===== config.mk =====
export PLATFORM = ihp-sg13g2
export DESIGN_NAME = io_port_bank
export DESIGN_NICKNAME = d
export VERILOG_FILES = /design/src/rtl/io_port_bank.sv
export SDC_FILE = /design/constraint.sdc
export NUM_CORES = 1
export LEC_CHECK = 0
export BUFFER_PORTS_ARGS = -buffer_cell sg13g2_buf_4
export CORE_MARGIN = 22
export CORE_UTILIZATION = 40
export DETAILED_ROUTE_END_ITERATION = 8
export PLACE_DENSITY = 0.59
export RECOVER_POWER = 25
export SKIP_CTS_REPAIR_TIMING = 1
export SLEW_MARGIN = 10
export SYNTH_ARGS = -nofsm -noshare
export SYNTH_HDL_FRONTEND = slang
export SYNTH_SLANG_ARGS = --single-unit

===== constraint.sdc =====
create_clock -name clk -period 1.9 [get_ports clk]
set_input_delay 0.38 -clock clk [delete_from_list [all_inputs] [get_ports clk]]
set_output_delay 0.38 -clock clk [all_outputs]
set_load 0.02 [all_outputs]

===== src/rtl/io_port_bank.sv =====
// io_port_bank: memory-mapped I/O responder for the MMU I/O window.
// LED, synchronised switches, cycle timer with match IRQ, 4-deep TX FIFO + 8N1 UART.
module io_port_bank #(
    parameter int CLK_DIV = 104,
    parameter int LED_W   = 8,
    parameter int SW_W    = 8
) (
    input  logic             clk,
    input  logic             resetb,
    input  logic [7:0]       io_addr,
    input  logic             io_en,
    input  logic             io_we,
    input  logic [31:0]      io_data_write,
    output logic [31:0]      io_data_read,
    output logic [LED_W-1:0] led,
    input  logic [SW_W-1:0]  sw,
    output logic             uart_tx,
    output logic             irq_timer
);

    localparam int TW = (CLK_DIV > 2) ? $clog2(CLK_DIV) : 1;
    localparam logic [TW-1:0] TLAST = TW'(CLK_DIV - 1);

    typedef enum logic [1:0] {IDLE, START, DATA, STOP} state_t;

    logic [LED_W-1:0] led_q;
    logic [SW_W-1:0]  sw_s1_q, sw_s2_q;
    logic [31:0]      cnt_q, cmp_q;
    logic             match_q, ovf_q;
    logic [7:0]       mem_q [4];
    logic [1:0]       wp_q, rp_q;
    logic [2:0]       fcnt_q, fcnt_d;
    state_t           state_q;
    logic [7:0]       shift_q;
    logic [2:0]       bit_q;
    logic [TW-1:0]    tmr_q;
    logic             tx_q;

    logic [5:0] off;
    logic       wr, full, empty, busy, tdone;
    logic       push_req, push, pop, ovf_set;
    logic       unused_addr;

    assign off         = io_addr[7:2];
    assign unused_addr = ^io_addr[1:0];
    assign wr          = io_en & io_we;
    assign full        = (fcnt_q == 3'd4);
    assign empty       = (fcnt_q == 3'd0);
    assign busy        = (state_q != IDLE);
    assign tdone       = (tmr_q == TLAST);

    // The shifter takes a byte when idle, or at the end of a stop bit for back-to-back frames.
    assign pop      = !empty && ((state_q == IDLE) || ((state_q == STOP) && tdone));
    assign push_req = wr && (off == 6'd5);
    assign push     = push_req && (!full || pop);
    assign ovf_set  = push_req && full && !pop;

    assign led       = led_q;
    assign irq_timer = match_q;
    assign uart_tx   = tx_q;

    // Combinational read mux; unmapped offsets and idle bus read as zero.
    always_comb begin
        io_data_read = 32'd0;
        if (io_en) begin
            case (off)
                6'd0:    io_data_read = 32'(led_q);
                6'd1:    io_data_read = 32'(sw_s2_q);
                6'd2:    io_data_read = cnt_q;
                6'd3:    io_data_read = cmp_q;
                6'd4:    io_data_read = {31'd0, match_q};
                6'd6:    io_data_read = {28'd0, ovf_q, busy, empty, full};
                default: io_data_read = 32'd0;
            endcase
        end
    end

    // LED register and two-flop switch synchroniser.
    always_ff @(posedge clk) begin
        if (!resetb) begin
            led_q   <= '0;
            sw_s1_q <= '0;
            sw_s2_q <= '0;
        end else begin
            sw_s1_q <= sw;
            sw_s2_q <= sw_s1_q;
            if (wr && off == 6'd0) led_q <= io_data_write[LED_W-1:0];
        end
    end

    // Free-running counter, compare register and sticky match flag (set beats clear).
    always_ff @(posedge clk) begin
        if (!resetb) begin
            cnt_q   <= '0;
            cmp_q   <= '1;
            match_q <= 1'b0;
        end else begin
            cnt_q <= cnt_q + 32'd1;
            if (wr && off == 6'd3) cmp_q <= io_data_write;
            if (cnt_q == cmp_q)
                match_q <= 1'b1;
            else if (wr && off == 6'd4 && io_data_write[0])
                match_q <= 1'b0;
        end
    end

    // FIFO occupancy next-state.
    always_comb begin
        fcnt_d = fcnt_q;
        if (push && !pop) fcnt_d = fcnt_q + 3'd1;
        if (pop && !push) fcnt_d = fcnt_q - 3'd1;
    end

    // FIFO pointers, count and sticky overflow (new overflow beats clear).
    always_ff @(posedge clk) begin
        if (!resetb) begin
            wp_q   <= '0;
            rp_q   <= '0;
            fcnt_q <= '0;
            ovf_q  <= 1'b0;
        end else begin
            fcnt_q <= fcnt_d;
            if (push) wp_q <= wp_q + 2'd1;
            if (pop)  rp_q <= rp_q + 2'd1;
            if (ovf_set)
                ovf_q <= 1'b1;
            else if (wr && off == 6'd6 && io_data_write[3])
                ovf_q <= 1'b0;
        end
    end

    // FIFO storage; contents are don't-care until written.
    always_ff @(posedge clk) begin
        if (push) mem_q[wp_q] <= io_data_write[7:0];
    end

    // 8N1 transmitter with registered line output.
    always_ff @(posedge clk) begin
        if (!resetb) begin
            state_q <= IDLE;
            tx_q    <= 1'b1;
            tmr_q   <= '0;
            bit_q   <= '0;
            shift_q <= '0;
        end else begin
            case (state_q)
                IDLE: begin
                    tx_q <= 1'b1;
                    if (!empty) begin
                        shift_q <= mem_q[rp_q];
                        tmr_q   <= '0;
                        tx_q    <= 1'b0;
                        state_q <= START;
                    end
                end
                START: begin
                    tmr_q <= tmr_q + TW'(1);
                    if (tdone) begin
                        tmr_q   <= '0;
                        bit_q   <= '0;
                        tx_q    <= shift_q[0];
                        state_q <= DATA;
                    end
                end
                DATA: begin
                    tmr_q <= tmr_q + TW'(1);
                    if (tdone) begin
                        tmr_q <= '0;
                        if (bit_q == 3'd7) begin
                            tx_q    <= 1'b1;
                            state_q <= STOP;
                        end else begin
                            bit_q   <= bit_q + 3'd1;
                            shift_q <= shift_q >> 1;
                            tx_q    <= shift_q[1];
                        end
                    end
                end
                STOP: begin
                    tmr_q <= tmr_q + TW'(1);
                    if (tdone) begin
                        tmr_q <= '0;
                        if (!empty) begin
                            shift_q <= mem_q[rp_q];
                            tx_q    <= 1'b0;
                            state_q <= START;
                        end else begin
                            tx_q    <= 1'b1;
                            state_q <= IDLE;
                        end
                    end
                end
                default: state_q <= IDLE;
            endcase
        end
    end

endmodule


==> impl_metrics.env, run 1 <==
export IMPL_nets=1159
export IMPL_clock_latency_ns=0.37
export IMPL_setup_viol=0
export IMPL_overflow=0
export IMPL_dp_slack_ns=0.0538
export IMPL_yosysSeqAreaShare_pct=50.7
export IMPL_start_kind="input port"
export IMPL_netlist_area_um2=14700
export IMPL_die_y_um=236
export IMPL_critPathCapture="io_data_read[3]"
export IMPL_syn2layout_area_growth_pct=25.8
export IMPL_avgViaCountPerCell=5.47
export IMPL_cp_arrival_ns=1.42
export IMPL_ys_types=34
export IMPL_worstSetupPathType="in2out"
export IMPL_synth_avg_cell_area_um2=17.6
export IMPL_startpoint="io_addr[7]"
export IMPL_synth_area_leaders="dfrbpq_1, mux2_1, xnor2_1, nand2_1, nor2_1"
export IMPL_grt_pass1_vias=6506
export IMPL_leakage_uw=1.22
export IMPL_drive_above_1_share_pct=14.6
export IMPL_p_total_uw=8870
export IMPL_ys_ff_latch=152
export IMPL_setup_ws_ns=0.104
export IMPL_maxSlewViolCount=0
export IMPL_worst_pin_slew_ns=0.442
export IMPL_status="finished with violations"
export IMPL_vias=6092
export IMPL_core_area_um2=36200
export IMPL_insertedDiodeCount=0
export IMPL_crit_fanout=8
export IMPL_synth_top_flop_cell="dfrbpq_1"
export IMPL_skew_ns=0.00468
export IMPL_min_period_ns=1.80
export IMPL_first_pass_iters=4
export IMPL_p_per_area_nw_per_um2=480
export IMPL_initial_core_util_pct=40.6
export IMPL_drc=0
export IMPL_rsz0062_at_grt="false"
export IMPL_cts_tree="done"
export IMPL_grt_max_degree=17
export IMPL_yosysWarnings=1
export IMPL_violations="max-fanout violations"
export IMPL_die_area_um2=55500
export IMPL_synthCells=833
export IMPL_synth_top_cell_by_area="dfrbpq_1"
export IMPL_post_route_period_util_pct=94.5
export IMPL_wl_metal3_um=13300
export IMPL_fill_cells=2061
export IMPL_fin_setup_tns_ns=0
export IMPL_r2r_start="cnt_q[2]"
export IMPL_fanout_violations=1
export IMPL_holdWs_ns=0.164
export IMPL_hpwlAfterDp_um=22100
export IMPL_reg2reg_slack_ns=0.36
export IMPL_antenna_found_initial=0
export IMPL_taps=0
export IMPL_drtIter0Drc=318
export IMPL_hold_viol=0
export IMPL_fmax_mhz=557
export IMPL_clkSinkCount=152
export IMPL_hold_path_class="in2reg"
export IMPL_clk_pin_slew_ns=0.02
export IMPL_port_buffers=91
export IMPL_grt_pass1_wl_um=44400
export IMPL_worst_setup_path_end_kind="output port"
export IMPL_grt_usage_pct=7.04
export IMPL_place_congestion=0.517
export IMPL_wl_um=28900
export IMPL_cts_made_buffers=49
export IMPL_wl_metal4_um=517
export IMPL_routedLengthmetal2_um=15100
export IMPL_rows=50
export IMPL_max_slew_margin_pct=82.4
export IMPL_cts_root_buf="buf_8"
export IMPL_fin_util_pct=51.1
export IMPL_worstRegToRegCells=7
export IMPL_die_x_um=236
export IMPL_cp_data_required_time_ns=1.52
export IMPL_clk_path_buf_depth=3
export IMPL_drv_cap=0
export IMPL_wl_per_cell_um=25.9
export IMPL_yosysTopAreaCellShare_pct=50.7
export IMPL_pin_count=94
export IMPL_ant_nets=0
export IMPL_reg2reg_to="cnt_q[23]"
export IMPL_htree_levels=5
export IMPL_ir_worst_vdd_v=0.00975
## power breakdown
| part | switching [uW] | internal [uW] | total [uW] |
|---|---|---|---|
| Sequential | 87.4 | 4400 | 4480 |
| Combinational | 373 | 402 | 775 |
| Clock | 1100 | 2510 | 3610 |
| Total | 1560 | 7300 | 8870 |
## through the flow
stage	instances	area, um^2
final	1113	18500
after global routing	1113	18500
after CTS	1112	18600
after detailed placement	1055	17000
after global placement	1055	17000
after floorplan	984	15800
## worst min-delay path by stage
stage,startpoint,to,depth (start not counted)
finish,sw[7],sw_s1_q[7],2
global route,sw[5],sw_s1_q[5],2
CTS,sw[5],sw_s1_q[5],2
detailed placement,sw_s1_q[5],sw_s2_q[5],1
global placement,sw_s1_q[5],sw_s2_q[5],1
floorplan,sw_s1_q[0],sw_s2_q[0],1
## flip-flops by register name, indices dropped and copies added, names as in the netlist, 2 cells and up, named ones only
register and count:
cnt_q 32, fcnt_q 3, rp_q 2, sw_s2_q 8
led 8, shift_q 8, state_q 2, cmp_q 32
sw_s1_q 8, bit_q 3, wp_q 2, mem_q 32
tmr_q 7
## cell usage after synthesis, types with 2 or more instances
library cell,instances
nand4_1,31
dfrbpq_1,152
nor2b_1,5
mux4_1,8
or2_1,2
xnor2_1,45
nor4_1,6
a21oi_1,17
buf_4,9
buf_2,33
buf_1,45
and2_1,60
a22oi_1,40
mux2_1,61
buf_8,2
nor3_2,4
a21o_1,3
nor2_1,85
o21ai_1,10
inv_1,18
and4_1,6
nand3_1,52
xor2_1,25
nor3_1,8
a221oi_1,5
nand2_1,85
nand2b_1,3
and3_1,7
## critical path: stages
cell     delay, ns
buf_4         0.06
or4_1         0.20
buf_4         0.10
nor3_2        0.09
buf_8         0.11
buf_2         0.10
a22oi_1       0.08
nand3_1       0.08
and2_1        0.11
buf_4         0.10
## layout by cell type, fill, tap and decap left out, drive strengths merged, types with 8 or more instances in the layout
cell,synthesis,routed
buf,89,210
dfrbpq,152,152
tiehi,1,152
nand2,86,86
nor2,85,85
mux2,61,61
and2,60,60
nand3,52,52
xnor2,45,45
a22oi,40,40
nand4,31,31
inv,18,26
xor2,25,25
a21oi,18,18
nor3,12,12
o21ai,10,10
mux4,8,8
## logic make-up after synthesis
kind of cell | share of synthesized area (%)
simple gates | 21.2
xor+xnor | 6.91
buf+inv | 6.14
flops | 50.7
compound gates | 5.47
mux | 9.61
other cells | 0.0494
## per-layer routing
metal   track usage (%)  share of wire [%]  vias up
Metal1                -                  -     3351
Metal4           0.0159                1.8        0
Metal2             17.0                 52     2678
Metal5                0                  0        -
Metal3             11.7                 46       63
## final cells by class
class	count	area (um^2)	share of cell area, %
multi-input cells	573	6340	34.3
clock buffers	49	1500	8.13
tie cells	152	1100	5.97
flip-flops and latches	152	7450	40.3
inverters	18	98.0	0.530
repair buffers	161	1960	10.6
clock inverters	8	43.5	0.236
Note: power is estimated with default switching activity, not from simulation.
==> run 2, diff against run 1 <==
- SETUP_SLACK_MARGIN: unset -> 0.4
- clock period: 1.9 -> 2.2 ns (I/O delays scaled with it)
==> impl_metrics.env, run 2 (synthesis results as in run 1) <==
export IMPL_taps=0
export IMPL_cp_arrival_ns=1.53
export IMPL_hpwlAfterDp_um=22000
export IMPL_post_route_period_util_pct=89.7
export IMPL_overflow=0
export IMPL_top_regs="cmp_q (32), cnt_q (32), mem_q (32)"
export IMPL_syn2layout_area_growth_pct=28.1
export IMPL_pin_count=94
export IMPL_wl_um=28900
export IMPL_multi_input_area_um2=6450
export IMPL_hold_viol=0
export IMPL_grt_max_degree=17
export IMPL_crit_fanout=8
export IMPL_drv_cap=0
export IMPL_ant_nets=0
export IMPL_routedLengthmetal2_um=14600
export IMPL_mostFrequentLayoutCells="dfrbpq_1, tiehi, nand2_1"
export IMPL_antenna_found_initial=0
export IMPL_fmax_mhz=507
export IMPL_worstHoldStart="sw[4]"
export IMPL_cp_cell_sequence="buf_4 > or4_1 > buf_8 > nor3_2 > buf_4 > buf_2 > a22oi_1 > nor2_1 > buf_4"
export IMPL_cp_data_required_time_ns=1.76
export IMPL_grt_pass1_wl_um=44200
export IMPL_worst_setup_path_end_kind="output port"
export IMPL_cp_slowest_cell="or4_1"
export IMPL_clk_path_buf_depth=3
export IMPL_startpoint="io_addr[6]"
export IMPL_cp_slowest_stage_delay_ns=0.21
export IMPL_skew_ns=0.00678
export IMPL_grt_usage_pct=7.04
export IMPL_die_area_um2=55500
export IMPL_drive_above_1_share_pct=16.6
export IMPL_violations="max-fanout violations"
export IMPL_drc=0
export IMPL_wl_metal3_um=13600
export IMPL_min_period_ns=1.97
export IMPL_worst_pin_slew_ns=0.465
export IMPL_insertedDiodeCount=0
export IMPL_avgViaCountPerCell=5.51
export IMPL_wl_per_cell_um=25.9
export IMPL_fin_setup_tns_ns=0
export IMPL_setup_viol=0
export IMPL_fanout_violations=1
export IMPL_holdWs_ns=0.222
export IMPL_wl_metal4_um=667
export IMPL_clock_latency_ns=0.37
export IMPL_rows=50
export IMPL_p_per_area_nw_per_um2=407
export IMPL_worstSetupPathType="in2out"
export IMPL_drtIter0Drc=241
export IMPL_core_area_um2=36200
export IMPL_r2r_start="cnt_q[2]"
export IMPL_port_buffers=91
export IMPL_fill_cells=2046
export IMPL_cts_made_buffers=49
export IMPL_nets=1161
export IMPL_die_y_um=236
export IMPL_max_slew_margin_pct=81.5
export IMPL_clkSinkCount=152
export IMPL_hold_path_class="in2reg"
export IMPL_first_pass_iters=4
export IMPL_ir_worst_vdd_v=0.00457
export IMPL_grt_pass1_vias=6507
export IMPL_initial_core_util_pct=40.6
export IMPL_cts_tree="done"
export IMPL_leakage_uw=1.21
export IMPL_register_area_um2=7450
export IMPL_rsz0062_at_grt="true"
export IMPL_cts_root_buf="buf_8"
export IMPL_clk_pin_slew_ns=0.03
export IMPL_place_congestion=0.517
export IMPL_status="finished with violations"
export IMPL_maxSlewViolCount=0
export IMPL_crit_path_frequent_cell="buf_4"
export IMPL_vias=6148
export IMPL_start_kind="input port"
export IMPL_die_x_um=236
export IMPL_htree_levels=5
## run 2: layer usage
metal / GRT usage, % / share of wire [%]
Metal2: 16.7 / 51
Metal4: 0.0478 / 2.3
Metal5: 0 / 0
Metal3: 11.9 / 47
## run 2: path summary, 6_finish.rpt
kind                      endpoint  slack, ns  cells past startpoint
setup / recovery  io_data_read[31]       0.23                      9
hold / removal          sw_s1_q[4]       0.22                      2
setup reg to reg         cnt_q[30]       0.58                      8
hold reg to reg         sw_s2_q[3]       0.26                      1
## run 2: metrics by stage
stage | utilization [%] | std cells | instance area, um^2 | power, uW | setup WS [ns]
6_report | 52.0 | 1115 | 18800 | 7660 | 0.227
5_1_grt | 52.0 | 1115 | 18800 | 7920 | 0.151
4_1_cts | 50.8 | 1103 | 18400 | 7700 | 0.106
3_5_place_dp | 46.5 | 1046 | 16800 | 4570 | 0.119
3_3_place_gp | 46.5 | 1046 | 16800 | 4560 | 0.0982
2_1_floorplan | - | 984 | 15900 | 4410 | 0.411
## run 2: worst max-delay path, delay by kind of cell
kind	cells	cell delay, ns
compound gates	1	0.09
buf+inv	5	0.58
simple gates	3	0.43
## run 2: area by class of cell
cell class	count	area share, %
inverter	18	0.520
clock inverter	8	0.231
timing repair buffer	163	11.6
clock buffer	49	7.99
multi-input combinational	573	34.3
tie	152	5.86
sequential	152	39.6
## run 2: power breakdown
group	switching [uW]	internal (uW)
logic	321	352
registers	78.8	3800
clock network	943	2160
total	1340	6310
==> run 3, diff against run 2 <==
- CORE_MARGIN: 22 -> unset
- clock period: 2.2 -> 2.07 ns (I/O delays scaled with it)
==> impl_metrics.env, run 3 (synthesis results as in run 1) <==
export IMPL_min_period_ns=1.83
export IMPL_fmax_mhz=546
export IMPL_startpoint="io_addr[7]"
export IMPL_antenna_found_initial=0
export IMPL_die_y_um=227
export IMPL_fill_cells=2016
export IMPL_clk_pin_slew_ns=0.02
export IMPL_hold_viol=0
export IMPL_initial_core_util_pct=40.7
export IMPL_ant_nets=0
export IMPL_grt_usage_pct=7.50
export IMPL_metal3_usage_pct=13.0
export IMPL_metal2_usage_pct=17.4
export IMPL_skew_ns=0.00522
export IMPL_insertedDiodeCount=0
export IMPL_drc=0
export IMPL_leakage_uw=1.21
export IMPL_clk_path_buf_depth=3
export IMPL_htree_levels=5
export IMPL_drive_above_1_share_pct=17.3
export IMPL_die_x_um=227
export IMPL_rsz0062_at_grt="true"
export IMPL_place_area_um2=17000
export IMPL_drv_cap=0
export IMPL_cts_root_buf="buf_8"
export IMPL_routedLengthmetal2_um=14400
export IMPL_hold_path_class="in2reg"
export IMPL_cts_made_buffers=49
export IMPL_reg2reg_slack_ns=0.56
export IMPL_worst_setup_path_end_kind="output port"
export IMPL_ir_worst_vdd_v=0.0115
export IMPL_wl_um=28600
export IMPL_wl_per_cell_um=25.6
export IMPL_hpwlAfterDp_um=21700
export IMPL_port_buffers=91
export IMPL_vias=6212
export IMPL_worstHoldStart="sw[1]"
export IMPL_cp_data_required_time_ns=1.66
export IMPL_place_congestion=0.506
export IMPL_fanout_violations=1
export IMPL_wl_metal3_um=13700
export IMPL_pin_count=94
export IMPL_final_cells=1120
export IMPL_wl_metal4_um=506
export IMPL_start_kind="input port"
export IMPL_crit_fanout=5
export IMPL_rows=50
export IMPL_p_per_area_nw_per_um2=434
export IMPL_maxSlewViolCount=0
export IMPL_top_regs="cmp_q (32), cnt_q (32), mem_q (32)"
export IMPL_first_pass_iters=4
export IMPL_grt_max_degree=17
export IMPL_core_area_um2=36100
export IMPL_gr_usage_metal4_pct=0
export IMPL_die_area_um2=51400
export IMPL_syn2layout_area_growth_pct=28.0
export IMPL_clock_latency_ns=0.37
export IMPL_fin_util_pct=52.1
export IMPL_r2r_start="state_q[1]"
export IMPL_grt_pass1_vias=6607
export IMPL_taps=0
export IMPL_stdcell_area_um2=18800
export IMPL_nets=1166
export IMPL_setup_viol=0
export IMPL_grt_pass1_wl_um=44400
export IMPL_status="finished with violations"
export IMPL_fin_setup_tns_ns=0
export IMPL_clkSinkCount=152
export IMPL_post_route_period_util_pct=88.4
export IMPL_mostFrequentLayoutCells="dfrbpq_1, tiehi, nand2_1"
export IMPL_worst_pin_slew_ns=0.426
export IMPL_place_inst=1059
export IMPL_cts_tree="done"
export IMPL_violations="max-fanout violations"
export IMPL_top_usage_layer="Metal2"
export IMPL_drtIter0Drc=299
export IMPL_max_slew_margin_pct=83.0
export IMPL_overflow=0
export IMPL_worstSetupPathType="in2out"
export IMPL_cp_arrival_ns=1.42
export IMPL_avgViaCountPerCell=5.55
run 3: cell count changes in the layout (fill, tap and decap cells not counted):
cell,before,now
and4_1,5,6
and4_2,1,0
buf_1,63,60
buf_16,20,16
buf_2,9,14
buf_4,65,67
buf_8,55,59
dlygate4sd2_1,0,1
inv_1,26,25
inv_2,0,1
nand2_1,85,86
nand2_2,1,0
nor2_1,63,60
nor2_2,22,25
run 3: final cells by class:
cell class,instances,area [um^2],share of cell area [%]
Sequential cell,152,7450,39.6
Multi-Input combinational cell,573,6450,34.3
Timing Repair Buffer,168,2160,11.5
Clock buffer,49,1500,8.00
Tie cell,152,1100,5.86
Inverter,18,99.8,0.530
Clock inverter,8,43.5,0.231
run 3: metal layers:
metal	part of all wire (%)	up-vias
Metal4	1.8	0
Metal3	48	61
Metal1	-	3374
Metal5	0	-
Metal2	50	2777
run 3: critical path, stage by stage:
cell	delay, ns
buf_4	0.06
or4_1	0.20
buf_4	0.10
nor3_2	0.13
buf_2	0.14
buf_2	0.09
a22oi_1	0.08
a21oi_2	0.11
buf_8	0.10
run 3: final timing paths:
kind / to / cells after the start
worst max register to register: mem_q[1][4] / 7
worst min-delay path: sw_s1_q[1] / 2
worst max-delay path: io_data_read[7] / 9
worst min register to register: sw_s2_q[5] / 1
run 3: report_power, final:
group | switching, uW | total [uW] | internal (uW)
clock | 1020 | 3320 | 2300
combinational | 349 | 720 | 372
sequential | 77.2 | 4110 | 4040
run 3: through the flow:
stage          power, uW  hold WS (ns)  worst slack, ns
3_3_place_gp        4860         0.251           0.0912
4_1_cts             8200         0.174           0.0950
2_1_floorplan       4690         0.249            0.360
5_1_grt             8400         0.165            0.159
3_5_place_dp        4860         0.251            0.100
6_report            8160         0.199            0.239
